===== src/rtl/axi_rd_arb_pkg.sv =====
// Shared types and constants for the two-master AXI4 read arbiter.
package axi_rd_arb_pkg;

   localparam int ID_W   = 4;
   localparam int ADDR_W = 32;
   localparam int DATA_W = 64;

   // AR payload, MSB first: {arid, arlen, arsize, arburst, araddr} = 49 bits
   typedef struct packed {
      logic [ID_W-1:0]   arid;
      logic [7:0]        arlen;
      logic [2:0]        arsize;
      logic [1:0]        arburst;
      logic [ADDR_W-1:0] araddr;
   } ar_t;

   // R payload, MSB first: {rid, rresp, rlast, rdata} = 71 bits
   typedef struct packed {
      logic [ID_W-1:0]   rid;
      logic [1:0]        rresp;
      logic              rlast;
      logic [DATA_W-1:0] rdata;
   } r_t;

   typedef enum logic [1:0] {
      IDLE   = 2'd0,
      OWN_M0 = 2'd1,
      OWN_M1 = 2'd2
   } state_t;

   localparam logic M0 = 1'b0;
   localparam logic M1 = 1'b1;

   localparam logic [1:0] BURST_FIXED = 2'b00;
   localparam logic [1:0] BURST_INCR  = 2'b01;

endpackage


===== src/rtl/axi_rd_arb_grant.sv =====
// Winner select for the read arbiter (combinational).
// Build option ARB_ROUND_ROBIN_EN: with both masters requesting, grant the
// one that did not win last time. Without it, M1 (LSU) always wins.
module axi_rd_arb_grant
   import axi_rd_arb_pkg::*;
(
   input  logic [1:0] req,
   input  logic       last_grant,
   output logic       grant
);

`ifdef ARB_ROUND_ROBIN_EN
   // alternate on contention, otherwise the lone requester wins
   always_comb begin
      grant = M0;
      if (&req)
         grant = ~last_grant;
      else if (req[1])
         grant = M1;
   end
`else
   logic unused_last_grant;
   assign unused_last_grant = last_grant;
   assign grant             = req[1] ? M1 : M0;
`endif

endmodule


===== src/rtl/axi_rd_arbiter.sv =====
// Two-master to one-slave AXI4 read-channel arbiter, one transaction in flight.
// The grant is held from arbitration until the rlast beat completes; all
// handshake signals decode from the state, payloads pass through unregistered.
// Build option ARB_ROUND_ROBIN_EN selects round-robin instead of M1 priority.
module axi_rd_arbiter
   import axi_rd_arb_pkg::*;
#(
   parameter int AW  = 32,
   parameter int DW  = 64,
   parameter int IDW = 4,
   localparam int ARW = IDW + 8 + 3 + 2 + AW,
   localparam int RW  = IDW + 2 + 1 + DW
) (
   input  logic           clock,
   input  logic           rst_n,
   input  logic           m0_arvalid,
   output logic           m0_arready,
   input  logic [ARW-1:0] m0_ar,
   output logic           m0_rvalid,
   input  logic           m0_rready,
   output logic [RW-1:0]  m0_r,
   input  logic           m1_arvalid,
   output logic           m1_arready,
   input  logic [ARW-1:0] m1_ar,
   output logic           m1_rvalid,
   input  logic           m1_rready,
   output logic [RW-1:0]  m1_r,
   output logic           s_arvalid,
   input  logic           s_arready,
   output logic [ARW-1:0] s_ar,
   input  logic           s_rvalid,
   output logic           s_rready,
   input  logic [RW-1:0]  s_r,
   output logic           arb_err
);

   state_t         state;
   logic           ar_done;
   logic [7:0]     beat_cnt;
   logic [7:0]     len_q;
   logic           last_grant;

   logic           grant;
   logic           own0, own1, owned;
   logic           own_arvalid, own_rready;
   logic [ARW-1:0] own_ar;
   logic           ar_hs, r_hs;
   logic [7:0]     cur_idx, cur_len;

   axi_rd_arb_grant u_grant (
      .req        ({m1_arvalid, m0_arvalid}),
      .last_grant (last_grant),
      .grant      (grant)
   );

   assign own0  = (state == OWN_M0);
   assign own1  = (state == OWN_M1);
   assign owned = own0 | own1;

   assign own_arvalid = own1 ? m1_arvalid : m0_arvalid;
   assign own_ar      = own1 ? m1_ar      : m0_ar;
   assign own_rready  = own1 ? m1_rready  : m0_rready;

   // AR channel: open only to the owner, and only until its handshake
   assign s_arvalid  = owned & ~ar_done & own_arvalid;
   assign s_ar       = owned ? own_ar : '0;
   assign m0_arready = own0 & ~ar_done & s_arready;
   assign m1_arready = own1 & ~ar_done & s_arready;

   // R channel: open from grant on, so a beat in the AR handshake cycle is legal
   assign s_rready  = owned & own_rready;
   assign m0_rvalid = own0 & s_rvalid;
   assign m1_rvalid = own1 & s_rvalid;
   assign m0_r      = own0 ? s_r : '0;
   assign m1_r      = own1 ? s_r : '0;

   assign ar_hs = s_arvalid & s_arready;
   assign r_hs  = s_rvalid & s_rready;

   // a beat coinciding with the AR handshake is beat 0 of the new arlen
   assign cur_idx = ar_hs ? 8'd0 : beat_cnt;
   assign cur_len = ar_hs ? s_ar[AW+5 +: 8] : len_q;

   // arbitration FSM with beat counting and the rlast consistency check
   always_ff @(posedge clock) begin
      if (!rst_n) begin
         state      <= IDLE;
         ar_done    <= 1'b0;
         beat_cnt   <= 8'd0;
         len_q      <= 8'd0;
         last_grant <= M1;
         arb_err    <= 1'b0;
      end else begin
         arb_err <= 1'b0;
         case (state)
            IDLE: begin
               if (m0_arvalid | m1_arvalid)
                  state <= (grant == M1) ? OWN_M1 : OWN_M0;
            end
            default: begin
               if (ar_hs) begin
                  ar_done  <= 1'b1;
                  len_q    <= s_ar[AW+5 +: 8];
                  beat_cnt <= 8'd0;
               end
               if (r_hs) begin
                  beat_cnt <= cur_idx + 8'd1;
                  if (s_r[DW]) begin
                     state      <= IDLE;
                     ar_done    <= 1'b0;
                     last_grant <= own1 ? M1 : M0;
                     arb_err    <= (cur_idx != cur_len);
                  end else begin
                     arb_err    <= (cur_idx == cur_len);
                  end
               end
            end
         endcase
      end
   end

endmodule


===== config.mk =====
export PLATFORM = asap7
export DESIGN_NAME = axi_rd_arbiter
export DESIGN_NICKNAME = d
export VERILOG_FILES = /design/src/rtl/axi_rd_arb_pkg.sv /design/src/rtl/axi_rd_arb_grant.sv /design/src/rtl/axi_rd_arbiter.sv
export SDC_FILE = /design/constraint.sdc
export NUM_CORES = 1
export LEC_CHECK = 0
export BUFFER_PORTS_ARGS = -buffer_cell BUFx4_ASAP7_75t_R
export CAP_MARGIN = 10
export CORE_MARGIN = 1.2
export CORE_UTILIZATION = 30
export CORNER = WC
export DETAILED_ROUTE_END_ITERATION = 6
export PLACE_DENSITY_LB_ADDON = 0.12
export SLEW_MARGIN = 10
export SYNTH_ARGS = -nofsm -noshare
export SYNTH_HDL_FRONTEND = slang
export SYNTH_SLANG_ARGS = --single-unit

===== constraint.sdc =====
# times in ps, capacitances in fF
create_clock -name clock -period 520 [get_ports clock]
set_input_delay 0 -clock clock [delete_from_list [all_inputs] [get_ports clock]]
set_output_delay 0 -clock clock [all_outputs]
set_load 2 [all_outputs]

==> key figures, run 1 <==
Run status
  – Result of the run: complete, no violations

Power and ir drop
  – Worst IR drop on VDD: 1.09 mV
  – Power density normalized to cell area: 2620 nW/um^2
  – Static Leakage: 1.44 uW

Timing
  – Setup skew after layout: 5.54 ps
  – Share of the clock period used by the worst path: 94.6%
  – Setup repair after global routing missed its margin: no
  – WHS: 6.63 ps
  – Final setup violation count: 0
  – Worst Setup Slack, final: 28.0 ps
  – Transition time at the pin with the least slew margin: 286 ps
  – Hold Vio Cnt, Final: 0
  – Max-slew headroom at the worst pin: 10.5%
  – Count of final max-slew check failures: 0
  – Max Fclk: 2030 MHz
  – Setup TNS after final layout: 0 ps
  – Time the final worst path needs with I/O delays and setup: 492 ps

Drt
  – Routed WL: 2140 um
  – Antenna viol nets, final: 0
  – WL M3: 887 um
  – M2 Routed Length: 628 um
  – Amount of wire on M4 after detailed routing: 353 um
  – DRC violation count after routing: 0
  – Via count: 5378
  – Average detailed-routed wire length per instance: 2.73 um
  – Iteration count of the initial detailed-routing pass: 4
  – Per-cell via count in the routed design: 6.85
  – Initial detailed-routing violation count: 119

Logic synthesis
  – Primary flip-flop cell chosen by synthesis mapping: DFFHQNx1_ASAP7_75t_R
  – Dominant cells by area after synthesis: AND3x1_ASAP7_75t_R (34%), AO22x1_ASAP7_75t_R (17%), DFFHQNx1_ASAP7_75t_R (15%), BUFx2_ASAP7_75t_R (11%), OA211x2_ASAP7_75t_R (3.3%)
  – Sequential-to-total area share from yosys stat: 14.8%
  – Fraction of the mapped netlist area in adder cells: 0%
  – Synth warn: 1
  – Number of storage elements in the synthesis netlist: 20
  – Post-synthesis share of cell area spent on and, or, nand and nor gates: 42.5%
  – Number of unique standard cell types used by synthesis: 31
  – Synthesized area per cell: 0.105 um^2
  – Area of the mapped netlist: 39.5 um^2
  – Number of instances in the synthesized netlist: 376
  – Most numerous cell in the Yosys netlist: AND3x1_ASAP7_75t_R
  – Synthesized-area fraction occupied by ao, oa, aoi and oai cells: 24.5%
  – Fraction of registers with async set or reset after synthesis: 0%
  – Cell taking the most area after synthesis: AND3x1_ASAP7_75t_R
  – Leading cell types by count after synthesis: AND3x1_ASAP7_75t_R (153), BUFx2_ASAP7_75t_R (59), AO22x1_ASAP7_75t_R (50), DFFHQNx1_ASAP7_75t_R (20), INVx1_ASAP7_75t_R (15)
  – Dominant combinational cell family by area after synthesis: simple AND/OR/NAND/NOR gates
  – Top-area cell type share of the netlist area: 33.9%
  – Xor and xnor area share after synthesis: 3.70%
  – Post-synthesis net count: 553

Cells and area
  – Synthesis-to-layout area growth: 95.5%
  – Antenna fix cells: 0
  – Layout Cells excl Fill: 785
  – Layout cell share with drive strength beyond 1: 61.9%
  – Final nets: 881
  – Share of the core filled with cells in the final layout: 61.2%

Critical path
  – Startpoint kind of the worst setup timing path: register
  – Type of the worst setup path: reg2out
  – CP Data Required Time: 520 ps
  – Crit path max fanout: 42
  – Data arrival time of the critical path: 492 ps
  – Category of the worst setup path capture point: output pin
  – Longest individual stage delay on the worst path: 124 ps
  – Worst path slowest cell: DFFHQNx3_ASAP7_75t_R
  – List of cells traversed by the critical path: INVx3 > AND2x2 > BUFx2 > AO22x1 > BUFx4

Global routing
  – Overall global routing resource usage: 12.5%
  – Vias in the first global route: 4908
  – First-pass GRT wire length: 3040 um
  – Pin count of the biggest net entering global routing: 75
  – Total grt overflow: 0

Clock network
  – Clock latency on the worst-skew pair: 76 ps
  – Clock tree buffer depth: 2
  – Clock-pin transition on the worst setup and hold timing paths: 36 ps
  – TritonCTS Buffers: 3
  – Number of sinks handled by clock tree synthesis: 20
  – CTS Root Cell: BUFx4_ASAP7_75t_R
  – Clock H-tree levels: 1
  – Clock tree from TritonCTS: built

Run
  – Total of max-cap violations: 0

Floorplanning
  – Die boundary height: 13.9 um
  – Die width: 13.9 um
  – Initial core utilization: 31.3%
  – Die area: 192 um^2
  – Core area: 126 um^2
  – Site Rows: 41
  – Number of top-level pins: 375

Placement
  – Port Buffers: 374
  – Total placed cells including tap cells: 777
  – Placer congestion estimate: 0.596
  – Worst slack at placement: 52.5 ps
  – HPWL reported at the end of detailed placement: 1840 um

Worst hold path
  – Hold Crit Class: in2reg
-- timing repair --
action | CTS | global route
resized for setup | 0 | 0
hold buffers | 2 | 0
setup buffers | 0 | 0
hold endpoints to repair | 11 | 0
-- final timing paths --
path / startpoint / to / slack, ps / depth (start not counted)
max reg2reg: state[1]$_SDFFE_PN0P_ / beat_cnt[4]$_SDFFE_PN0N_ / 53 / 8
min: rst_n / beat_cnt[2]$_SDFFE_PN0N_ / 7 / 3
max: state[1]$_SDFFE_PN0P_ / s_ar[45] / 28 / 5
min reg2reg: len_q[3]$_SDFFE_PN0N_ / len_q[3]$_SDFFE_PN0N_ / 120 / 2
-- layout make-up --
cell class | instances | area (um^2)
Clock buffer | 4 | 0.423
Tap cell | 82 | 2.39
Timing Repair Buffer | 389 | 39.8
Fill cell | 672 | 49.0
Multi-Input combinational cell | 273 | 27.9
Sequential cell | 20 | 5.89
Inverter | 17 | 0.802
-- cells in the final DEF, fill, tap and decap left out, types with 2 or more instances in the layout --
cell,n
BUFx4_ASAP7_75t_R,377
AND3x1_ASAP7_75t_R,153
AO22x1_ASAP7_75t_R,50
DFFHQNx1_ASAP7_75t_R,18
INVx1_ASAP7_75t_R,15
OA211x2_ASAP7_75t_R,11
AND2x2_ASAP7_75t_R,9
NAND2x1_ASAP7_75t_R,9
BUFx2_ASAP7_75t_R,9
OR3x1_ASAP7_75t_R,7
XNOR2x2_ASAP7_75t_R,6
BUFx3_ASAP7_75t_R,4
AO21x1_ASAP7_75t_R,3
OR2x2_ASAP7_75t_R,3
INVx3_ASAP7_75t_R,2
AOI21x1_ASAP7_75t_R,2
AO222x2_ASAP7_75t_R,2
XOR2x2_ASAP7_75t_R,2
OR4x1_ASAP7_75t_R,2
OR5x1_ASAP7_75t_R,2
OA21x2_ASAP7_75t_R,2
DFFHQNx3_ASAP7_75t_R,2
-- critical path: cells and delay by family, from the launching register on --
| family | cells | cell delay [ps] |
|---|---|---|
| buffers and inverters | 3 | 166 |
| and+or+nand+nor | 1 | 51 |
| DFF | 1 | 124 |
| AOI/OAI and AO/OA | 1 | 72 |
-- registers in the layout, summed over array words and instances (netlist names) --
register / flops
state: 2
arb_err: 1
beat_cnt: 8
len_q: 8
ar_done: 1
-- routing by layer --
metal / track usage, % / vias up
M7: 0 / -
M6: 0 / 8
M5: 8.13 / 8
M4: 9.52 / 242
M3: 22.7 / 562
M2: 22.2 / 2541
M1: - / 2017
-- metrics by stage --
| step | area, um^2 | power [uW] |
|---|---|---|
| floorplan | 39.5 | 109 |
| global placement | 76.0 | 180 |
| detailed placement | 76.0 | 180 |
| CTS | 76.6 | 202 |
| global route | 77.1 | 209 |
| finish | 77.1 | 202 |
-- where the power goes --
group	leakage, uW	total, uW	internal [uW]	switching, uW
logic	1.38	140	81.2	57.5
clock network	0.00684	21.9	10.9	11.0
registers	0.0538	40.0	38.4	1.49
total	1.44	202	130	70.1
-- logic make-up (layout without fill, tap and decap cells) --
logic type | after synthesis | in the layout
flops | 20 | 20
buf+inv | 83 | 410
simple gates | 189 | 189
compound gates | 75 | 75
xor+xnor | 9 | 9
Note: power is estimated with default switching activity, not from simulation.
==> inputs of run 2 (changes only) <==
clock period = 445 ps   (was 520 ps; I/O delays follow)
==> run 2 against run 1 <==
Sequential share of layout area fell by 0.12 points. First-iteration DRC count increased by 61%. Largest power group unchanged. Design area grew 1.6%. Global-route usage grew 0.54 points. Power grew 18%. Critical path type is now reg2reg. Clock power up 17%.
==> key figures, run 2 (synthesis gave the netlist of run 1 again) <==
Clock network
  – Clock H-tree levels: 1 (unchanged)
  – Clock tree buffer depth: 2 (unchanged)
  – Clock tree from TritonCTS: built
  – Clock latency on the worst-skew pair: 74 ps (about the same)
  – TritonCTS Buffers: 3 (unchanged)
  – Number of sinks handled by clock tree synthesis: 20 (unchanged)
  – Clock-pin transition on the worst setup and hold timing paths: 33 ps (-3 ps)
  – Total setup buffers inserted after CTS: 0 (unchanged)
  – CTS Root Cell: BUFx4_ASAP7_75t_R

Timing
  – Max Fclk: 2260 MHz
  – Setup skew after layout: 2.88 ps (-2.66 ps)
  – Setup repair after global routing missed its margin: yes
  – Max-slew headroom at the worst pin: 28.0% (+18 points)
  – Share of the clock period used by the worst path: 99.5%
  – Hold Vio Cnt, Final: 0 (unchanged)
  – Final setup violation count: 0 (unchanged)
  – Count of final max-slew check failures: 0 (unchanged)
  – Setup TNS after final layout: 0 ps (unchanged)
  – Time the final worst path needs with I/O delays and setup: 443 ps
  – Transition time at the pin with the least slew margin: 230 ps (-56.0 ps)

Worst hold path
  – Instance count along the most critical hold path: 3 (unchanged)
  – Hold Crit Class: in2reg

Critical path
  – CP Capture Point: beat_cnt[4]$_SDFFE_PN0N_
  – Buffers and inverters on the worst path: 2 (-1)
  – Worst R2R Start: state[0]$_SDFFE_PN0P_
  – CP startpoint: state[0]$_SDFFE_PN0P_
  – Type of the worst setup path: reg2reg
  – List of cells traversed by the critical path: INVx3 > AND2x4 > AOI22x1 > OR5x1 > BUFx2 > NOR2x1 > XNOR2x2 > AND3x1
  – Worst path slowest cell: DFFHQNx3_ASAP7_75t_R
  – Longest individual stage delay on the worst path: 123 ps (about the same)
  – RR Endpoint: beat_cnt[4]$_SDFFE_PN0N_
  – R2R depth: 8 (unchanged)
  – Worst R2R Setup Slack: 2 ps (-51 ps)
  – Data arrival time of the critical path: 501 ps (+9 ps)
  – Depth of the critical timing path with buffers and inverters included: 8 (+3)
  – CP Data Required Time: 504 ps (-16 ps)
  – Crit path max fanout: 6 (-86%)
  – Category of the worst setup path capture point: register
  – Family of cells with the greatest summed delay on the critical path: simple AND/OR/NAND/NOR gates
  – Startpoint kind of the worst setup timing path: register

Floorplanning
  – Core area: 126 um^2 (unchanged)
  – Site Rows: 41 (unchanged)
  – Number of top-level pins: 375 (unchanged)
  – Initial core utilization: 31.3% (unchanged)
  – Die boundary height: 13.9 um (unchanged)
  – Die area: 192 um^2 (unchanged)
  – Die width: 13.9 um (unchanged)

Power and ir drop
  – Power density normalized to cell area: 3040 nW/um^2 (+16%)
  – Static Leakage: 1.46 uW (+1.6%)
  – Post-route total power: 239 uW (+18%)
  – Worst IR drop on VDD: 1.12 mV (+3.0%)

Drt
  – Amount of wire on M4 after detailed routing: 358 um (+1.4%)
  – M2 Routed Length: 685 um (+9.1%)
  – Iteration count of the initial detailed-routing pass: 4 (unchanged)
  – Via count: 5565 (+3.5%)
  – WL M3: 910 um (+2.6%)
  – Average detailed-routed wire length per instance: 2.79 um (+2.0%)
  – Initial detailed-routing violation count: 191 (+61%)
  – Per-cell via count in the routed design: 6.93 (+1.2%)
  – DRC violation count after routing: 0 (unchanged)
  – Antenna viol nets, final: 0 (unchanged)
  – Routed WL: 2240 um (+4.4%)

Global routing
  – Vias in the first global route: 4963 (+1.1%)
  – Pin count of the biggest net entering global routing: 75 (unchanged)
  – First-pass GRT wire length: 3140 um (+3.4%)
  – Overall global routing resource usage: 13.1% (+0.54 points)
  – Total grt overflow: 0 (unchanged)

Cells and area
  – Share of the core filled with cells in the final layout: 62.1% (+0.98 points)
  – Top library cells by usage in the layout, fill and taps aside: BUFx4_ASAP7_75t_R (379), AND3x1_ASAP7_75t_R (153), AO22x1_ASAP7_75t_R (50), BUFx2_ASAP7_75t_R (24), DFFHQNx1_ASAP7_75t_R (18)
  – Most common library cell in the layout ignoring fill and taps: BUFx4_ASAP7_75t_R
  – Layout cell share with drive strength beyond 1: 62.8% (+0.95 points)
  – Largest regs: beat_cnt (8), len_q (8), state (2)
  – Antenna fix cells: 0 (unchanged)
  – Synthesis-to-layout area growth: 98.7%
  – Final nets: 899 (+2.0%)

Placement
  – Port Buffers: 374 (unchanged)
  – HPWL reported at the end of detailed placement: 1910 um (+3.9%)
  – Placer congestion estimate: 0.597 (+0.15%)

Run
  – Total of max-cap violations: 0 (unchanged)

Run status
  – Result of the run: complete, no violations
-- run 2: cell types whose count changed in the layout (fill, tap and decap cells not counted) --
cell and change:
AND2x2_ASAP7_75t_R -1, BUFx2_ASAP7_75t_R +15, BUFx4_ASAP7_75t_R +2, BUFx16f_ASAP7_75t_R -1, AND2x4_ASAP7_75t_R +1, BUFx5_ASAP7_75t_R +1
BUFx3_ASAP7_75t_R -1, BUFx12f_ASAP7_75t_R -1, BUFx6f_ASAP7_75t_R +3
-- run 2: metrics by stage --
stage	std cells	setup WS, ps	hold slack, ps	instance area (um^2)
detailed placement	797	-0.000527	66.7	77.7
global route	803	-9.48	8.48	78.4
global placement	797	8.33	64.2	77.7
CTS	802	0.549	0.295	78.3
finish	803	2.31	8.48	78.4
floorplan	376	-17.6	26.4	39.6
-- run 2: worst min-delay path by stage --
stage / startpoint / to
finish: rst_n / beat_cnt[3]$_SDFFE_PN0N_
global route: rst_n / beat_cnt[4]$_SDFFE_PN0N_
CTS: s_r[64] / arb_err$_SDFF_PP0_
detailed placement: rst_n / beat_cnt[3]$_SDFFE_PN0N_
global placement: rst_n / beat_cnt[3]$_SDFFE_PN0N_
floorplan: s_arready / m0_arready
-- run 2: layout make-up --
class / instances / area [um^2]
Inverter: 17 / 0.802
Fill cell: 703 / 47.7
Sequential cell: 20 / 5.89
Tap cell: 82 / 2.39
Timing Repair Buffer: 407 / 40.9
Clock buffer: 4 / 0.423
Multi-Input combinational cell: 273 / 27.9
-- run 2: timing repair --
action	4_1_cts	5_1_grt
pin swaps	0	3
hold buffers	1	1
resized for setup	6	4
hold endpoints to repair	10	1
endpoints found under the setup margin	144	130
-- run 2: power by group --
part / internal [uW] / leakage, uW / switching (uW) / total [uW]
Sequential: 44.9 / 0.0538 / 1.70 / 46.7
Combinational: 96.3 / 1.40 / 68.6 / 166
Clock: 12.7 / 0.00684 / 13.0 / 25.7
-- run 2: layer usage --
metal | track usage, % | part of all wire, %
M7 | 0 | 0
M6 | 0 | 0
M5 | 8.51 | 13
M4 | 9.84 | 16
M3 | 23.0 | 41
M2 | 24.0 | 31
-- run 2: worst min-delay path, cell delays in order --
cell and delay, ps:
BUFx2_ASAP7_75t_R 23, BUFx4_ASAP7_75t_R 52, AND3x1_ASAP7_75t_R 30
==> inputs of run 3 (changes only) <==
HOLD_SLACK_MARGIN = 15.0   (was unset)
==> run 3 against run 2 <==
Design area up 0.19%. Critical path type unchanged. Largest power group unchanged. Non-clock buffer count up 2. Utilization up 0.12 points. Power about the same. Register-to-register slack about the same. Flip-flop and latch count unchanged. Clock power about the same.
==> key figures, run 3 (synthesis gave the netlist of run 1 again) <==
Floorplanning
  – Die area: 192 um^2 (unchanged)
  – Initial core utilization: 31.3% (unchanged)
  – Site Rows: 41 (unchanged)
  – Number of top-level pins: 375 (unchanged)
  – Core area: 126 um^2 (unchanged)
  – Die boundary height: 13.9 um (unchanged)
  – Die width: 13.9 um (unchanged)

Clock network
  – Clock tree from TritonCTS: built
  – Clock latency on the worst-skew pair: 74 ps (about the same)
  – Total setup buffers inserted after CTS: 0 (unchanged)
  – Clock-pin transition on the worst setup and hold timing paths: 34 ps (about the same)
  – Clock H-tree levels: 1 (unchanged)
  – CTS Root Cell: BUFx4_ASAP7_75t_R
  – Number of sinks handled by clock tree synthesis: 20 (unchanged)
  – TritonCTS Buffers: 3 (unchanged)
  – Clock tree buffer depth: 2 (unchanged)

Global routing
  – Vias in the first global route: 4982 (+0.38%)
  – Overall global routing resource usage: 13.1% (+0.025 points)
  – Total grt overflow: 0 (unchanged)
  – Pin count of the biggest net entering global routing: 75 (unchanged)
  – First-pass GRT wire length: 3150 um (+0.22%)

Placement
  – Port Buffers: 374 (unchanged)
  – Worst slack at placement: -0.000527 ps (unchanged)
  – Area after detailed placement: 77.7 um^2 (unchanged)
  – HPWL reported at the end of detailed placement: 1910 um (unchanged)
  – Placer congestion estimate: 0.597 (unchanged)

Critical path
  – R2R depth: 7 (-1)
  – Startpoint kind of the worst setup timing path: register
  – Buffers and inverters on the worst path: 1 (-1)
  – List of cells traversed by the critical path: AND2x4 > BUFx3 > AO22x1 > OR3x1 > AO22x2 > OA21x2 > OA211x2
  – Worst R2R Setup Slack: 2 ps (about the same)
  – Category of the worst setup path capture point: register
  – Worst path slowest cell: DFFHQNx3_ASAP7_75t_R
  – Type of the worst setup path: reg2reg
  – Family of cells with the greatest summed delay on the critical path: compound AO/OA/AOI/OAI gates
  – Worst R2R Start: state[0]$_SDFFE_PN0P_
  – Data arrival time of the critical path: 515 ps (+14 ps)
  – RR Endpoint: arb_err$_SDFF_PP0_
  – CP Data Required Time: 517 ps (+14 ps)
  – Crit path max fanout: 16 (+10)
  – Longest individual stage delay on the worst path: 124 ps (about the same)

Drt
  – Per-cell via count in the routed design: 6.92 (-0.12%)
  – Routed WL: 2240 um (about the same)
  – Initial detailed-routing violation count: 220 (+15%)
  – Antenna viol nets, final: 0 (unchanged)
  – DRC violation count after routing: 0 (unchanged)
  – Iteration count of the initial detailed-routing pass: 4 (unchanged)
  – Average detailed-routed wire length per instance: 2.78 um (-0.29%)
  – Via count: 5572 (+0.13%)

Timing
  – Setup repair after global routing missed its margin: yes
  – Time the final worst path needs with I/O delays and setup: 443 ps (+0.205 ps)
  – Worst Setup Slack, final: 2.11 ps (-0.205 ps)
  – Count of final max-slew check failures: 0 (unchanged)
  – Final setup violation count: 0 (unchanged)
  – Max-slew headroom at the worst pin: 29.9% (+1.9 points)
  – Hold Vio Cnt, Final: 0 (unchanged)
  – Max Fclk: 2260 MHz (about the same)
  – Transition time at the pin with the least slew margin: 224 ps (-6.13 ps)
  – Setup skew after layout: 3.06 ps (+0.182 ps)
  – Share of the clock period used by the worst path: 99.5% (about the same)

Power and ir drop
  – Proportion of power drawn by the clock network: 10.8% (about the same)
  – Post-route total power: 239 uW (about the same)
  – Switching part of the total power: 34.9% (about the same)
  – Internal portion of total power: 154 uW (about the same)
  – Power density normalized to cell area: 3040 nW/um^2 (-0.12%)
  – Part of the total power dissipated in sequential elements: 19.5% (about the same)
  – Power dissipated by switching net loads: 83.3 uW (about the same)
  – Worst IR drop on VDD: 1.12 mV (+0.10%)
  – Comb pwr share: 69.7% (about the same)
  – Static Leakage: 1.46 uW (+0.13%)

Cells and area
  – Largest regs: beat_cnt (8), len_q (8), state (2)
  – Antenna fix cells: 0 (unchanged)
  – Synthesis-to-layout area growth: 99.0%
  – Layout cell share with drive strength beyond 1: 62.9% (+0.10 points)
  – Most common library cell in the layout ignoring fill and taps: BUFx4_ASAP7_75t_R
  – Number of fillers in the final layout: 701 (-0.28%)
  – Final nets: 901 (+0.22%)
  – Top library cells by usage in the layout, fill and taps aside: BUFx4_ASAP7_75t_R (379), AND3x1_ASAP7_75t_R (153), AO22x1_ASAP7_75t_R (50), BUFx2_ASAP7_75t_R (26), DFFHQNx1_ASAP7_75t_R (18)
  – Final design area excluding fillers: 78.5 um^2 (+0.19%)

Worst hold path
  – Capture endpoint of the worst hold path: state[0]$_SDFFE_PN0P_
  – Hold Crit Class: in2reg
  – Instance count along the most critical hold path: 4 (+1)
  – Hold Path Origin: m0_arvalid

Run
  – Total of max-cap violations: 0 (unchanged)

Run status
  – Result of the run: complete, no violations
==> run 3: cell count changes in the layout (fill, tap and decap cells not counted) <==
| cell | change |
|---|---|
| BUFx2_ASAP7_75t_R | +2 |
==> run 3: power groups by stage <==
stage | Combinational [uW] | Clock, uW | Sequential, uW
2_1_floorplan | 80.2 | 0 | 47.8
3_3_place_gp | 166 | 0 | 48.3
3_5_place_dp | 166 | 0 | 48.3
4_1_cts | 167 | 25.7 | 46.7
5_1_grt | 173 | 27.1 | 46.7
6_report | 166 | 25.8 | 46.7
==> run 3: tightest hold or removal path, cell delays in order <==
cell                delay [ps]
BUFx4_ASAP7_75t_R           35
AND4x1_ASAP7_75t_R          26
AO21x1_ASAP7_75t_R          26
AND2x2_ASAP7_75t_R          27
==> run 3: stage by stage <==
stage / hold WS, ps / instances / utilization [%] / setup TNS [ps]
2_1_floorplan: 26.4 / 376 / - / -41.0
3_3_place_gp: 64.2 / 797 / 61.6 / 0
3_5_place_dp: 66.7 / 797 / 61.6 / 0
4_1_cts: 15.7 / 805 / 62.2 / 0
5_1_grt: 15.3 / 805 / 62.3 / -205
6_report: 15.5 / 805 / 62.3 / 0
==> run 3: how the worst max path moves through the flow <==
stage	startpoint	to	slack (ps)	cells past startpoint
after floorplan	state[0]$_SDFFE_PN0P_	arb_err$_SDFF_PP0_	-18	9
after global placement	state[1]$_SDFFE_PN0P_	beat_cnt[3]$_SDFFE_PN0N_	8	7
after detailed placement	state[1]$_SDFFE_PN0P_	beat_cnt[3]$_SDFFE_PN0N_	-0.0005	7
after CTS	state[0]$_SDFFE_PN0P_	arb_err$_SDFF_PP0_	0.5	7
after global routing	state[0]$_SDFFE_PN0P_	beat_cnt[7]$_SDFFE_PN0N_	-9	7
final	state[0]$_SDFFE_PN0P_	arb_err$_SDFF_PP0_	2	7
==> run 3: timing repair <==
action,4_1_cts,5_1_grt
endpoints found under the setup margin,144,130
endpoints found under the hold margin,20,0
resized for setup,6,4
pin swaps,0,3
cloned,0,0
hold buffers,4,0
==> run 3: layer usage <==
layer  vias to the layer above  part of all wire [%]  track usage, %  wire, um
M6                           2                     0               0         0
M3                         602                    41            23.1       915
M1                        2058                     -               -         -
M7                           -                     0               0         0
M2                        2644                    30            24.1       671
M5                           2                    13            8.47       282
M4                         264                    16            9.84       367
==> run 3: layout make-up <==
cell class                 count  area (um^2)  share of cell area [%]
tap                           82         2.39                    3.04
timing repair buffer         409         41.1                    52.3
sequential                    20         5.89                    7.50
clock buffer                   4        0.423                   0.538
inverter                      17        0.802                    1.02
multi-input combinational    273         27.9                    35.6
